`src/rtl/commit_unit.sv`:
```
`default_nettype none
// ============================================================================
// Module   : commit_unit
// Brief    : In-order committer. Pairs each EX FIFO entry with the result of
//            the functional unit it was issued to, and drops wrong-path
//            entries using a branch epoch. COMMIT_INSTRET_EN enables the
//            64-bit retired-instruction counter.
// Revision : 1.0 - initial release
// ============================================================================
module commit_unit #(
  parameter int NUM_FU    = 2,
  parameter int XLEN      = 32,
  parameter int EX_DATA_W = 32
) (
  input  logic                           clk,
  input  logic                           rst,

  // EX FIFO entry
  input  logic                           exwb_tvalid,
  output logic                           exwb_tready,
  input  logic [NUM_FU-1:0]              exwb_fu_sel,
  input  logic                           exwb_epoch,
  input  logic                           exwb_rd_wen,
  input  logic [4:0]                     exwb_rd_addr,
  input  logic [EX_DATA_W-1:0]           exwb_ex_data,

  // functional-unit result channels
  input  logic [NUM_FU-1:0]              fuwb_tvalid,
  output logic [NUM_FU-1:0]              fuwb_tready,
  input  logic [NUM_FU-1:0][XLEN-1:0]    fuwb_result,
  input  logic [NUM_FU-1:0]              fuwb_taken,
  input  logic [NUM_FU-1:0][XLEN-1:0]    fuwb_new_pc,

  // register-file write-back
  output logic                           wbrf_tvalid,
  input  logic                           wbrf_tready,
  output logic [XLEN-1:0]                wbrf_wdata,
  output logic                           wbrf_rd_wen,
  output logic [4:0]                     wbrf_rd_addr,
  output logic [EX_DATA_W-1:0]           wbrf_ex_data,

  // PC-generator redirect
  output logic                           wbpcg_tvalid,
  input  logic                           wbpcg_tready,
  output logic [XLEN-1:0]                wbpcg_new_pc,

  output logic [63:0]                    instret
);

  generate
    if (NUM_FU < 2 || NUM_FU > 8) begin : g_num_fu_check
      $error("commit_unit: NUM_FU must be within 2..8");
    end
  endgenerate

  logic [NUM_FU-1:0] sel_onehot;
  logic              sel_hit;
  logic              sel_valid;
  logic              sel_taken;
  logic [XLEN-1:0]   sel_result;
  logic [XLEN-1:0]   sel_new_pc;
  logic              operand_ready;
  logic              out_free;
  logic              fire;
  logic              live;
  logic              commit;
  logic              redirect;
  logic              cur_epoch;

  logic                 rf_valid;
  logic [XLEN-1:0]      rf_wdata;
  logic                 rf_rd_wen;
  logic [4:0]           rf_rd_addr;
  logic [EX_DATA_W-1:0] rf_ex_data;
  logic                 pcg_valid;
  logic [XLEN-1:0]      pcg_new_pc;

  // x & -x isolates the lowest set bit, giving the winning channel one-hot.
  assign sel_onehot = exwb_fu_sel & (-exwb_fu_sel);
  assign sel_hit    = |exwb_fu_sel;
  assign sel_valid  = |(fuwb_tvalid & sel_onehot);
  assign sel_taken  = |(fuwb_taken & sel_onehot);

  always_comb begin
    sel_result = '0;
    sel_new_pc = '0;
    for (int i = 0; i < NUM_FU; i++) begin
      if (sel_onehot[i]) begin
        sel_result = fuwb_result[i];
        sel_new_pc = fuwb_new_pc[i];
      end
    end
  end

  assign operand_ready = !sel_hit || sel_valid;
  assign out_free      = (!rf_valid || wbrf_tready) && (!pcg_valid || wbpcg_tready);
  assign fire          = exwb_tvalid && operand_ready && out_free;
  assign live          = (exwb_epoch == cur_epoch);
  assign commit        = fire && live;
  assign redirect      = commit && sel_hit && sel_taken;

  assign exwb_tready = out_free && operand_ready;
  assign fuwb_tready = {NUM_FU{fire}} & sel_onehot;

  // Both slots are known free whenever fire is high, so a load never
  // overwrites an undelivered beat.
  always_ff @(posedge clk or posedge rst) begin
    if (rst) begin
      rf_valid  <= 1'b0;
      pcg_valid <= 1'b0;
      cur_epoch <= 1'b0;
    end else begin
      if (commit) begin
        rf_valid <= 1'b1;
      end else if (wbrf_tready) begin
        rf_valid <= 1'b0;
      end

      if (redirect) begin
        pcg_valid <= 1'b1;
      end else if (wbpcg_tready) begin
        pcg_valid <= 1'b0;
      end

      if (redirect) begin
        cur_epoch <= ~cur_epoch;
      end
    end
  end

  always_ff @(posedge clk or posedge rst) begin
    if (rst) begin
      rf_wdata   <= '0;
      rf_rd_wen  <= 1'b0;
      rf_rd_addr <= '0;
      rf_ex_data <= '0;
      pcg_new_pc <= '0;
    end else begin
      if (commit) begin
        rf_wdata   <= sel_hit ? sel_result : '0;
        rf_rd_wen  <= exwb_rd_wen;
        rf_rd_addr <= exwb_rd_addr;
        rf_ex_data <= exwb_ex_data;
      end
      if (redirect) begin
        pcg_new_pc <= sel_new_pc;
      end
    end
  end

  assign wbrf_tvalid  = rf_valid;
  assign wbrf_wdata   = rf_wdata;
  assign wbrf_rd_wen  = rf_rd_wen;
  assign wbrf_rd_addr = rf_rd_addr;
  assign wbrf_ex_data = rf_ex_data;
  assign wbpcg_tvalid = pcg_valid;
  assign wbpcg_new_pc = pcg_new_pc;

`ifdef COMMIT_INSTRET_EN
  logic [63:0] instret_count;

  always_ff @(posedge clk or posedge rst) begin
    if (rst) begin
      instret_count <= '0;
    end else if (commit) begin
      instret_count <= instret_count + 64'd1;
    end
  end

  assign instret = instret_count;
`else
  assign instret = '0;
`endif

endmodule

`default_nettype wire

```
`config.mk`:
```
export PLATFORM = ihp-sg13g2
export DESIGN_NAME = commit_unit
export DESIGN_NICKNAME = d
export VERILOG_FILES = /design/src/rtl/commit_unit.sv
export SDC_FILE = /design/constraint.sdc
export NUM_CORES = 1
export LEC_CHECK = 0
export ABC_AREA = 0
export BUFFER_PORTS_ARGS = -buffer_cell sg13g2_buf_1
export CELL_PAD_IN_SITES_DETAIL_PLACEMENT = 2
export CELL_PAD_IN_SITES_GLOBAL_PLACEMENT = 2
export CORE_UTILIZATION = 29
export DETAILED_ROUTE_END_ITERATION = 10
export GPL_TIMING_DRIVEN = 0
export HOLD_SLACK_MARGIN = 0.1
export PLACE_DENSITY_LB_ADDON = 0.12
export SYNTH_ARGS = -nofsm -noshare
export SYNTH_HDL_FRONTEND = slang
export SYNTH_SLANG_ARGS = --single-unit
```
`constraint.sdc`:
```
create_clock -name clk -period 4.9 [get_ports clk]
set_clock_uncertainty 0.15 [all_clocks]
set_input_delay 0.98 -clock clk [delete_from_list [all_inputs] [get_ports clk]]
set_output_delay 0.98 -clock clk [all_outputs]
set_load 0.01 [all_outputs]
```
After elaboration in Yosys (flattened, before gate mapping)
Cells that the tools add are included.

operators by class
  add/sub/neg operators = 1
  eq/ne operators = 1
  reductions and logical operators = 18
  muxes and demuxes = 9
  bitwise gates (word level) = 5

operators by type and width
  cell                 number
  two-way mux 32 bit   5
  bitwise AND 2 bit    4
  logical AND 1 bit    7
  OR reduction 2 bit   3
  two-way mux 1 bit    4
  nonzero test 2 bit   2
  logical NOT 1 bit    3
  logical OR 1 bit     3
  negation 2 bit       1
  equality test 1 bit  1
  inverter 1 bit       1

storage, ports and cells
  input port bits = 178
  logic and storage cells = 42
  output and inout port bits = 171
  bits in registers = 105

Depth between registers and ports, before layout
Gate-level depths: netlist of the first run.

  depth after elaboration = 11
  depth in mapped cells = 6
  mapped depth without buffers = 4

Worst setup path before layout of the first run
Ideal clock, no wire load.

  path kind = input port to output port
  start = input exwb_fu_sel[1]
  end = output fuwb_tready[1]
  setup slack = 2.203 ns
  stages = 4
  arrival time = 1.567 ns
  required time = 3.770 ns
  path buffers = 2
  cell sequence = nor2b_2 > buf_1 > buf_1 > and3_1

on the way
  cells in the longest elaborated chain, start to end = 8
  elaborated cells between the ends (all ways) = 10
  those cells by class = add/sub (1); bitwise (3); reduce/logical (6)

ends and longest elaborated chain
  element                          line  text
  start, declared                  21    input logic [NUM_FU-1:0] exwb_fu_sel,
  negation 2 bit                   79    assign sel_onehot = exwb_fu_sel & (-exwb_fu_sel);
  bitwise AND 2 bit                79
  bitwise AND 2 bit                81    assign sel_valid = |(fuwb_tvalid & sel_onehot);
  OR reduction 2 bit               81
  logical OR 1 bit                 95    assign operand_ready = !sel_hit || sel_valid;
  logical AND 1 bit (2 in series)  97    assign fire = exwb_tvalid && operand_ready && out_free;
  bitwise AND 2 bit (*)            103   assign fuwb_tready = {NUM_FU{fire}} & sel_onehot;
  end, declared                    29    output logic [NUM_FU-1:0] fuwb_tready,

Mark *: on every way between the ends. The rest lies on a longest branch, timed or not.

Worst setup path after layout of the first run
  start = input exwb_fu_sel[0]
  end = output fuwb_tready[1]

Same word-level chain as after synthesis.

==> load_flow_metrics.sql, run 1 <==
INSERT INTO impl_metrics (metric_group, metric, value, unit) VALUES
('clock_network', 'cts.repair_timing.setup_buffer_count', '0', ''),
('yosys', 'synth-main-ff-cell', 'dfrbpq_1', ''),
('cells_and_area', 'postLayoutCellArea', '12700', 'sq um'),
('setup_path', 'endpoint_arrival_time_on_the_critical_path', '1.96', 'ns'),
('setup_path', 'r2r_setup_slack', '3.36', 'ns'),
('yosys', 'syn-mean-instance-area', '20.3', 'sq um'),
('cells_and_area', 'regArea', '5140', 'sq um'),
('yosys', 'ys_seq_elements', '105', ''),
('sta', 'slew_headroom', '89.5', '%'),
('min_path', 'worstHoldPathCells', '1', ''),
('sta', 'timing_worst_slew_pin_value', '0.263', 'ns'),
('clock_network', 'cts-buffers-inserted', '17', ''),
('yosys', 'synth_top_cell_by_area', 'dfrbpq_1', ''),
('yosys', 'yosysWarningCount', '1', ''),
('route', 'wl_per_instance', '34.0', 'um'),
('sta', 'timing.final.hold_violations', '0', ''),
('setup_path', 'rr_startpoint', 'cur_epoch', ''),
('route', 'detail_route.drc_violations', '0', ''),
('cells_and_area', 'finish.utilization', '41.4', '%'),
('setup_path', 'critPathKind', 'in2out', ''),
('cells_and_area', 'layoutNonFillerInstCount', '860', ''),
('clock_network', 'post_cts_resized', '0', ''),
('yosys', 'postSynthCellCount', '446', ''),
('route', 'vias_cell', '5.18', ''),
('route', 'routed_wl', '29200', 'um'),
('grt', 'number_of_antenna_violations_at_the_first_check_in_global_routing', '0', ''),
('floorplanning', 'floorplan.die_area', '44800', 'sq um'),
('grt', 'grt_first_pass_wirelength', '41600', 'um'),
('power', 'irDropWorstVdd', '1.87', 'mV'),
('status', 'run_status', 'finished, violations left', ''),
('grt', 'grt-ovfl-total', '0', ''),
('power', 'total_power', '3.42', 'mW'),
('setup_path', 'required', '3.77', 'ns'),
('yosys', 'ys_seq_area_share', '56.8', '%'),
('floorplanning', 'coreArea', '30600', 'sq um'),
('setup_path', 'worst_r2r_path_depth', '7', ''),
('setup_path', 'worstSetupEndpointType', 'output port', ''),
('grt', 'grt_start_max_net_pins', '17', ''),
('place', 'count_of_buffers_inserted_at_the_top_level_ports', '284', ''),
('yosys', 'yosys.cell_types.count', '18', ''),
('place', 'dpl.hpwl', '25500', 'um'),
('sta', 'final_period_minus_worst_setup_slack', '3.09', 'ns'),
('sta', 'fanout_violations', '1', ''),
('place', 'dpl.cell_count', '836', ''),
('yosys', 'synth_top_cells_by_count', 'dfrbpq_1, mux2_1, buf_1, inv_1, a22oi_1', ''),
('sta', 'fmax', '0.323', 'GHz'),
('clock_network', 'cts.root.buffer_cell', 'buf_8', ''),
('cells_and_area', 'multi_input_area', '2750', 'sq um'),
('power', 'power.leakage', '1170', 'nW'),
('cells_and_area', 'drive_gt1_share', '3.49', '%'),
('sta', 'setup_tns', '0', 'ns'),
('clock_network', 'cts.clk_slew.worst_paths', '0.03', 'ns'),
('floorplanning', 'initial_utilization', '29.6', '%'),
('status', 'failing_checks', 'fanout limit', ''),
('setup_path', 'regToRegEndpoint', 'wbrf_wdata[21]', ''),
('min_path', 'min_from', 'cur_epoch', ''),
('route', 'drt.antenna.violating_nets', '0', ''),
('min_path', 'min_path_type', 'reg2reg', ''),
('sta', 'rsz0062_at_grt', 'false', ''),
('floorplanning', 'tap-cell-count', '0', ''),
('grt', 'grt_pass1_vias', '5121', ''),
('clock_network', 'tritoncts_clock_tree', 'done', ''),
('yosys', 'ys_top_cells_by_area', 'dfrbpq_1, mux2_1, a22oi_1, buf_1, inv_1', ''),
('floorplanning', 'ios', '349', ''),
('clock_network', 'ctsHtreeMaxLevel', '4', ''),
('yosys', 'proportion_of_netlist_area_held_by_the_largest_area_contributor', '56.8', '%'),
('grt', 'grtUsageTotal', '8.60', '%'),
('sta', 'setup_viol', '0', ''),
('floorplanning', 'die_width', '212', 'um'),
('clock_network', 'clk_path_buf_depth', '2', ''),
('sta', 'drv_slew', '0', '');
## critical path: stages
cell and delay (ns):
buf_1 0.10, nor2b_2 0.10, buf_1 0.15, buf_1 0.22, buf_1 0.17, and3_1 0.14, buf_1 0.11
## layer usage
| layer | track usage, % | up-vias | routed length [um] |
|---|---|---|---|
| Metal3 | 14.7 | 34 | 14400 |
| Metal5 | 0 | - | 0 |
| Metal2 | 20.2 | 2118 | 14600 |
| Metal4 | 0 | 0 | 225 |
| Metal1 | - | 2300 | - |
## how the worst max path moves through the flow
stage / slack [ns] / cells past startpoint / to
floorplan: 1.76 / 1 / cur_epoch
global placement: 0.96 / 2 / wbpcg_new_pc[17]
detailed placement: 1.76 / 7 / fuwb_tready[1]
CTS: 1.75 / 7 / fuwb_tready[1]
global route: 1.67 / 7 / fuwb_tready[1]
finish: 1.81 / 7 / fuwb_tready[1]
## logic make-up after synthesis
family / synth area share, %
buffers and inverters: 12.7
other: 0.0802
XOR/XNOR: 0.321
AND/OR/NAND/NOR: 1.78
flip-flops: 56.8
multiplexers: 20.4
AO/OA/AOI/OAI: 7.81
## layout by cell type, fill, tap and decap left out, drive strengths merged
| cell type | n |
|---|---|
| a21o | 1 |
| a22oi | 64 |
| and2 | 3 |
| and3 | 4 |
| buf | 434 |
| dfrbpq | 105 |
| inv | 72 |
| mux2 | 102 |
| nand2 | 2 |
| nand2b | 4 |
| nand3 | 1 |
| nand4 | 1 |
| nor2b | 1 |
| tielo | 64 |
| xnor2 | 2 |
## sequential cells by signal, summed over array words and instances, names as in the netlist
signal,flops
cur_epoch,1
wbpcg_new_pc,32
wbpcg_tvalid,1
wbrf_ex_data,32
wbrf_rd_addr,5
wbrf_rd_wen,1
wbrf_tvalid,1
wbrf_wdata,32
## stage by stage
| stage | hold slack [ns] | setup WS (ns) |
|---|---|---|
| 2_1_floorplan | 0.120 | 1.76 |
| 3_3_place_gp | 0.133 | 0.960 |
| 3_5_place_dp | 0.138 | 1.76 |
| 4_1_cts | 0.146 | 1.75 |
| 5_1_grt | 0.162 | 1.67 |
| 6_report | 0.142 | 1.81 |
## layout make-up
type / count / share of cell area [%]
Timing Repair Buffer: 327 / 18.7
Buffer: 90 / 6.30
Multi-Input combinational cell: 185 / 21.7
Inverter: 65 / 2.79
Sequential cell: 105 / 40.6
Tie cell: 64 / 3.67
Clock buffer: 17 / 5.91
Clock inverter: 7 / 0.301
## where the power goes
part           internal, mW  switching, mW  total [mW]
registers              1.71          0.124        1.84
clock network         0.493          0.255       0.749
logic                 0.429          0.403       0.832
No activity file was read; power rests on OpenSTA's default activity.
==> run 2, diff against run 1 <==
- CORE_UTILIZATION: 29 -> 27
- clock period: 4.9 -> 3.2 ns (I/O delays scaled with it)
==> load_flow_metrics.sql, run 2 (same netlist as run 1, synthesis figures left out) <==
INSERT INTO impl_metrics (metric_group, metric, value, unit) VALUES
('status', 'run_status', 'finished, violations left', ''),
('status', 'failing_checks', 'fanout limit', ''),
('sta', 'timing.final.hold_violations', '0', ''),
('clock_network', 'clk-insertion-delay-late', '0.30', 'ns'),
('clock_network', 'cts.root.buffer_cell', 'buf_8', ''),
('clock_network', 'post_cts_resized', '0', ''),
('cells_and_area', 'fin_nets', '1033', ''),
('grt', 'grt_pass1_vias', '5161', ''),
('setup_path', 'required', '2.41', 'ns'),
('cells_and_area', 'multi_input_area', '2750', 'sq um'),
('setup_path', 'worstSetupEndpointType', 'output port', ''),
('place', 'gp_congestion', '0.605', ''),
('route', 'wl_per_instance', '35.2', 'um'),
('route', 'routed_wl', '30300', 'um'),
('setup_path', 'crit_path_start_kind', 'input port', ''),
('floorplanning', 'core.rowCount', '48', ''),
('clock_network', 'ctsHtreeMaxLevel', '4', ''),
('sta', 'setup_tns', '0', 'ns'),
('cells_and_area', 'area_growth', '40.0', '%'),
('route', 'routedLengthmetal2', '15200', 'um'),
('route', 'drt.antenna.violating_nets', '0', ''),
('floorplanning', 'initial_utilization', '27.4', '%'),
('route', 'firstDrtPassIters', '4', ''),
('sta', 'layout_worst_path_cycle_share', '72.9', '%'),
('cells_and_area', 'finish.utilization', '38.3', '%'),
('setup_path', 'endpoint_arrival_time_on_the_critical_path', '1.54', 'ns'),
('setup_path', 'critical_path.most_common_cell', 'buf_1', ''),
('sta', 'fmax', '0.429', 'GHz'),
('cells_and_area', 'regArea', '5140', 'sq um'),
('clock_network', 'post_cts_hold_buffer_count', '0', ''),
('cells_and_area', 'drive_gt1_share', '3.49', '%'),
('sta', 'slew_headroom', '89.5', '%'),
('sta', 'setup_viol', '0', ''),
('setup_path', 'worst_path_max_delay_cell', 'buf_1', ''),
('clock_network', 'tritoncts_clock_tree', 'done', ''),
('setup_path', 'critical_path_peak_fanout', '8', ''),
('clock_network', 'cts.clk_slew.worst_paths', '0.03', 'ns'),
('route', 'detail_route.drc_violations', '0', ''),
('sta', 'final_period_minus_worst_setup_slack', '2.33', 'ns'),
('grt', 'grt_first_pass_wirelength', '43500', 'um'),
('setup_path', 'worst_path_dominant_cell_family', 'buffers and inverters', ''),
('place', 'dpl.hpwl', '26200', 'um'),
('grt', 'number_of_antenna_violations_at_the_first_check_in_global_routing', '0', ''),
('sta', 'drv_slew', '0', ''),
('sta', 'timing_worst_slew_pin_value', '0.264', 'ns'),
('power', 'total_power', '5.24', 'mW'),
('route', 'vias_cell', '5.11', ''),
('grt', 'grtUsageTotal', '8.43', '%'),
('route', 'drt_first_iter_violations', '135', ''),
('sta', 'rsz0062_at_grt', 'false', ''),
('floorplanning', 'floorplan.die_area', '47600', 'sq um'),
('clock_network', 'clk_path_buf_depth', '2', ''),
('place', 'count_of_buffers_inserted_at_the_top_level_ports', '284', ''),
('sta', 'fanout_violations', '1', ''),
('setup_path', 'worstPathBufferInverterCount', '5', ''),
('power', 'power.density_cell_area', '414', 'nW/um^2'),
('cells_and_area', 'postLayoutCellArea', '12700', 'sq um'),
('cells_and_area', 'layout.cells.most_common_list', 'buf_1, dfrbpq_1, mux2_1', ''),
('floorplanning', 'coreArea', '33100', 'sq um'),
('min_path', 'min_path_type', 'reg2reg', ''),
('cells_and_area', 'final.fill_count', '2273', ''),
('route', 'metal3_length', '14800', 'um'),
('grt', 'grt_start_max_net_pins', '17', ''),
('floorplanning', 'die_width', '218', 'um'),
('setup_path', 'critPathKind', 'in2out', ''),
('clock_network', 'cts-buffers-inserted', '17', ''),
('power', 'power.leakage', '1320', 'nW'),
('setup_path', 'critical_path.max_stage_delay', '0.20', 'ns'),
('floorplanning', 'ios', '349', ''),
('clock_network', 'cts.sinks', '105', ''),
('power', 'irDropWorstVdd', '3.99', 'mV'),
('floorplanning', 'die_h', '218', 'um'),
('route', 'routed-via-count', '4398', ''),
('clock_network', 'cts.repair_timing.setup_buffer_count', '0', ''),
('cells_and_area', 'layout_commonest_cell', 'buf_1', ''),
('flow_run', 'maxCapViolations', '0', ''),
('setup_path', 'crit_path_cell_trace', 'buf_1 > nor2b_2 > buf_1 > buf_1 > buf_1 > and3_1 > buf_1', ''),
('floorplanning', 'tap-cell-count', '0', ''),
('route', 'highest_layer', 'Metal4', ''),
('cells_and_area', 'n_antenna_cell', '0', ''),
('place', 'placedInstanceArea', '11900', 'sq um'),
('grt', 'grt-ovfl-total', '0', ''),
('route', 'metal4WireLength', '201', 'um');
-- run 2: layout make-up --
type                       instances  area share, %
buffer                            90           6.30
multi-input combinational        185           21.7
inverter                          65           2.79
clock inverter                     7          0.301
timing repair buffer             327           18.7
sequential                       105           40.6
clock buffer                      17           5.91
tie                               64           3.67
-- run 2: routing by layer --
| metal | vias up | global-route usage [%] |
|---|---|---|
| Metal3 | 20 | 14.5 |
| Metal1 | 2299 | - |
| Metal4 | 0 | 0.0833 |
| Metal5 | - | 0 |
| Metal2 | 2079 | 19.6 |
-- run 2: final timing paths --
check	start	endpoint	slack [ns]	cells past startpoint
worst max-delay path	exwb_fu_sel[0]	fuwb_tready[1]	0.87	7
worst min-delay path	cur_epoch	cur_epoch	0.15	1
worst max register to register	wbpcg_tvalid	wbrf_wdata[31]	1.64	7
worst min register to register	cur_epoch	cur_epoch	0.15	1
max in group asynchronous	rst	wbpcg_new_pc[12]	1.58	7
min in group asynchronous	rst	cur_epoch	0.69	4
-- run 2: through the flow --
stage          worst slack (ns)  hold slack (ns)  instances
5_1_grt                   0.685            0.163        860
2_1_floorplan             0.397            0.120        509
3_3_place_gp             -0.404            0.134        793
4_1_cts                   0.774            0.146        859
6_report                  0.867            0.146        860
3_5_place_dp              0.779            0.138        835
-- run 2: where the power goes --
group	internal, mW	total (mW)	switching, mW
Sequential	2.62	2.82	0.194
Clock	0.755	1.15	0.395
Combinational	0.656	1.27	0.618
Total	4.04	5.24	1.21
==> run 3, diff against run 2 <==
- clock period: 3.2 -> 2.24 ns (I/O delays scaled with it)
==> load_flow_metrics.sql, run 3 (same netlist as run 1, synthesis figures left out) <==
INSERT INTO impl_metrics (metric_group, metric, value, unit) VALUES
('status', 'run_status', 'finished, violations left', ''),
('status', 'failing_checks', 'fanout limit', ''),
('clock_network', 'cts.sinks', '105', ''),
('floorplanning', 'die_h', '218', 'um'),
('setup_path', 'worst_path_dominant_cell_family', 'buffers and inverters', ''),
('route', 'vias_cell', '5.13', ''),
('route', 'drt_first_iter_violations', '145', ''),
('cells_and_area', 'finish.utilization', '38.3', '%'),
('clock_network', 'cts.root.buffer_cell', 'buf_8', ''),
('floorplanning', 'die_width', '218', 'um'),
('setup_path', 'worst_path_max_delay_cell', 'buf_1', ''),
('grt', 'grt_start_max_net_pins', '17', ''),
('setup_path', 'worstPathBufferInverterCount', '5', ''),
('setup_path', 'crit_path_start_kind', 'input port', ''),
('setup_path', 'endpoint_arrival_time_on_the_critical_path', '1.39', 'ns'),
('grt', 'number_of_antenna_violations_at_the_first_check_in_global_routing', '0', ''),
('setup_path', 'worst_r2r_path_depth', '7', ''),
('clock_network', 'ctsHtreeMaxLevel', '4', ''),
('cells_and_area', 'layout.cells.most_common_list', 'buf_1, dfrbpq_1, mux2_1', ''),
('place', 'dpl.hpwl', '25800', 'um'),
('sta', 'rsz0062_at_grt', 'false', ''),
('sta', 'setup_viol', '0', ''),
('clock_network', 'cts-buffers-inserted', '17', ''),
('setup_path', 'path_depth', '7', ''),
('route', 'firstDrtPassIters', '4', ''),
('cells_and_area', 'drive_gt1_share', '3.60', '%'),
('sta', 'drv_slew', '0', ''),
('cells_and_area', 'n_antenna_cell', '0', ''),
('floorplanning', 'initial_utilization', '27.4', '%'),
('cells_and_area', 'layout_commonest_cell', 'buf_1', ''),
('setup_path', 'crit_path_cell_trace', 'buf_1 > nor2b_2 > buf_1 > buf_1 > buf_1 > and3_1 > buf_1', ''),
('clock_network', 'post_cts_hold_buffer_count', '0', ''),
('sta', 'fanout_violations', '1', ''),
('sta', 'layout_worst_path_cycle_share', '88.7', '%'),
('route', 'highest_layer', 'Metal4', ''),
('grt', 'grt_pass1_vias', '5152', ''),
('sta', 'setup_tns', '0', 'ns'),
('flow_run', 'maxCapViolations', '0', ''),
('power', 'irDropWorstVdd', '6.37', 'mV'),
('route', 'routed_wl', '29600', 'um'),
('route', 'routed-via-count', '4413', ''),
('floorplanning', 'tap-cell-count', '0', ''),
('clock_network', 'post_cts_resized', '0', ''),
('sta', 'final_period_minus_worst_setup_slack', '1.99', 'ns'),
('route', 'drt.antenna.violating_nets', '0', ''),
('setup_path', 'critical_path.most_common_cell', 'buf_1', ''),
('sta', 'timing.final.hold_violations', '0', ''),
('floorplanning', 'floorplan.die_area', '47600', 'sq um'),
('route', 'detail_route.drc_violations', '0', ''),
('floorplanning', 'coreArea', '33100', 'sq um'),
('route', 'wl_per_instance', '34.5', 'um'),
('power', 'power.density_cell_area', '590', 'nW/um^2'),
('grt', 'grtUsageTotal', '8.23', '%'),
('place', 'dpl.cell_count', '836', ''),
('power', 'power.leakage', '1320', 'nW'),
('setup_path', 'critPathKind', 'in2out', ''),
('cells_and_area', 'fin_nets', '1033', ''),
('floorplanning', 'core.rowCount', '48', ''),
('route', 'routedLengthmetal2', '15300', 'um'),
('place', 'gp_congestion', '0.608', ''),
('setup_path', 'required', '1.64', 'ns'),
('grt', 'grt-ovfl-total', '0', ''),
('grt', 'grt_first_pass_wirelength', '42600', 'um'),
('sta', 'slew_headroom', '89.3', '%'),
('route', 'metal4WireLength', '115', 'um'),
('clock_network', 'cts.repair_timing.setup_buffer_count', '0', ''),
('cells_and_area', 'area_growth', '40.0', '%'),
('setup_path', 'critical_path_peak_fanout', '8', ''),
('cells_and_area', 'layoutNonFillerInstCount', '860', ''),
('sta', 'fmax', '0.503', 'GHz'),
('route', 'metal3_length', '14200', 'um'),
('floorplanning', 'ios', '349', ''),
('clock_network', 'tritoncts_clock_tree', 'done', ''),
('clock_network', 'clk-insertion-delay-late', '0.30', 'ns'),
('clock_network', 'cts.clk_slew.worst_paths', '0.03', 'ns'),
('setup_path', 'worstSetupEndpointType', 'output port', ''),
('place', 'count_of_buffers_inserted_at_the_top_level_ports', '284', ''),
('clock_network', 'clk_path_buf_depth', '2', ''),
('min_path', 'worstHoldPathCells', '1', ''),
('setup_path', 'critical_path.max_stage_delay', '0.21', 'ns'),
('sta', 'timing_worst_slew_pin_value', '0.268', 'ns'),
('min_path', 'min_path_type', 'reg2reg', '');
==> run 3: changes by cell type in the layout (fill, tap and decap cells not counted) <==
cell   previous run  this run
inv_1            72        71
inv_2             0         1
==> run 3: area by class of cell <==
class / count / area [sq um]
Sequential cell: 105 / 5140
Tie cell: 64 / 464
Inverter: 65 / 356
Fill cell: 2278 / 20400
Clock buffer: 17 / 749
Multi-Input combinational cell: 185 / 2750
Buffer: 90 / 798
Timing Repair Buffer: 327 / 2370
Clock inverter: 7 / 38.1
==> run 3: metal layers <==
| metal | track usage [%] | vias to the layer above |
|---|---|---|
| Metal3 | 14.0 | 31 |
| Metal4 | 0 | 0 |
| Metal5 | 0 | - |
| Metal2 | 19.4 | 2081 |
| Metal1 | - | 2301 |
==> run 3: worst paths after layout <==
check	startpoint	endpoint	slack (ns)
setup / recovery	exwb_fu_sel[0]	fuwb_tready[1]	0.25
hold / removal	cur_epoch	cur_epoch	0.14
setup reg to reg	cur_epoch	wbrf_wdata[8]	0.68
hold reg to reg	cur_epoch	cur_epoch	0.14
max in group asynchronous	rst	wbrf_ex_data[23]	0.93
min in group asynchronous	rst	wbrf_rd_addr[4]	0.36
==> run 3: power breakdown <==
| part | internal (mW) | switching (mW) |
|---|---|---|
| Combinational | 0.938 | 0.888 |
| Sequential | 3.75 | 0.271 |
| Clock | 1.08 | 0.552 |
==> run 3: worst reg2reg max path: stages (launching register included) <==
cell and delay, ns:
dfrbpq_1 0.20, xnor2_1 0.10, and2_1 0.13, and3_1 0.14, buf_4 0.16, buf_8 0.11, buf_1 0.23, mux2_1 0.23
==> run 3: stage by stage <==
| step | total power, mW | hold WS, ns | cell area (sq um) | setup WS (ns) |
|---|---|---|---|---|
| floorplan | 5.00 | 0.120 | 9510 | 0.515 |
| global placement | 5.83 | 0.137 | 11600 | 0.0163 |
| detailed placement | 5.91 | 0.138 | 11900 | 0.178 |
| CTS | 7.58 | 0.150 | 12700 | 0.176 |
| global route | 7.84 | 0.159 | 12700 | 0.0906 |
| finish | 7.48 | 0.144 | 12700 | 0.252 |
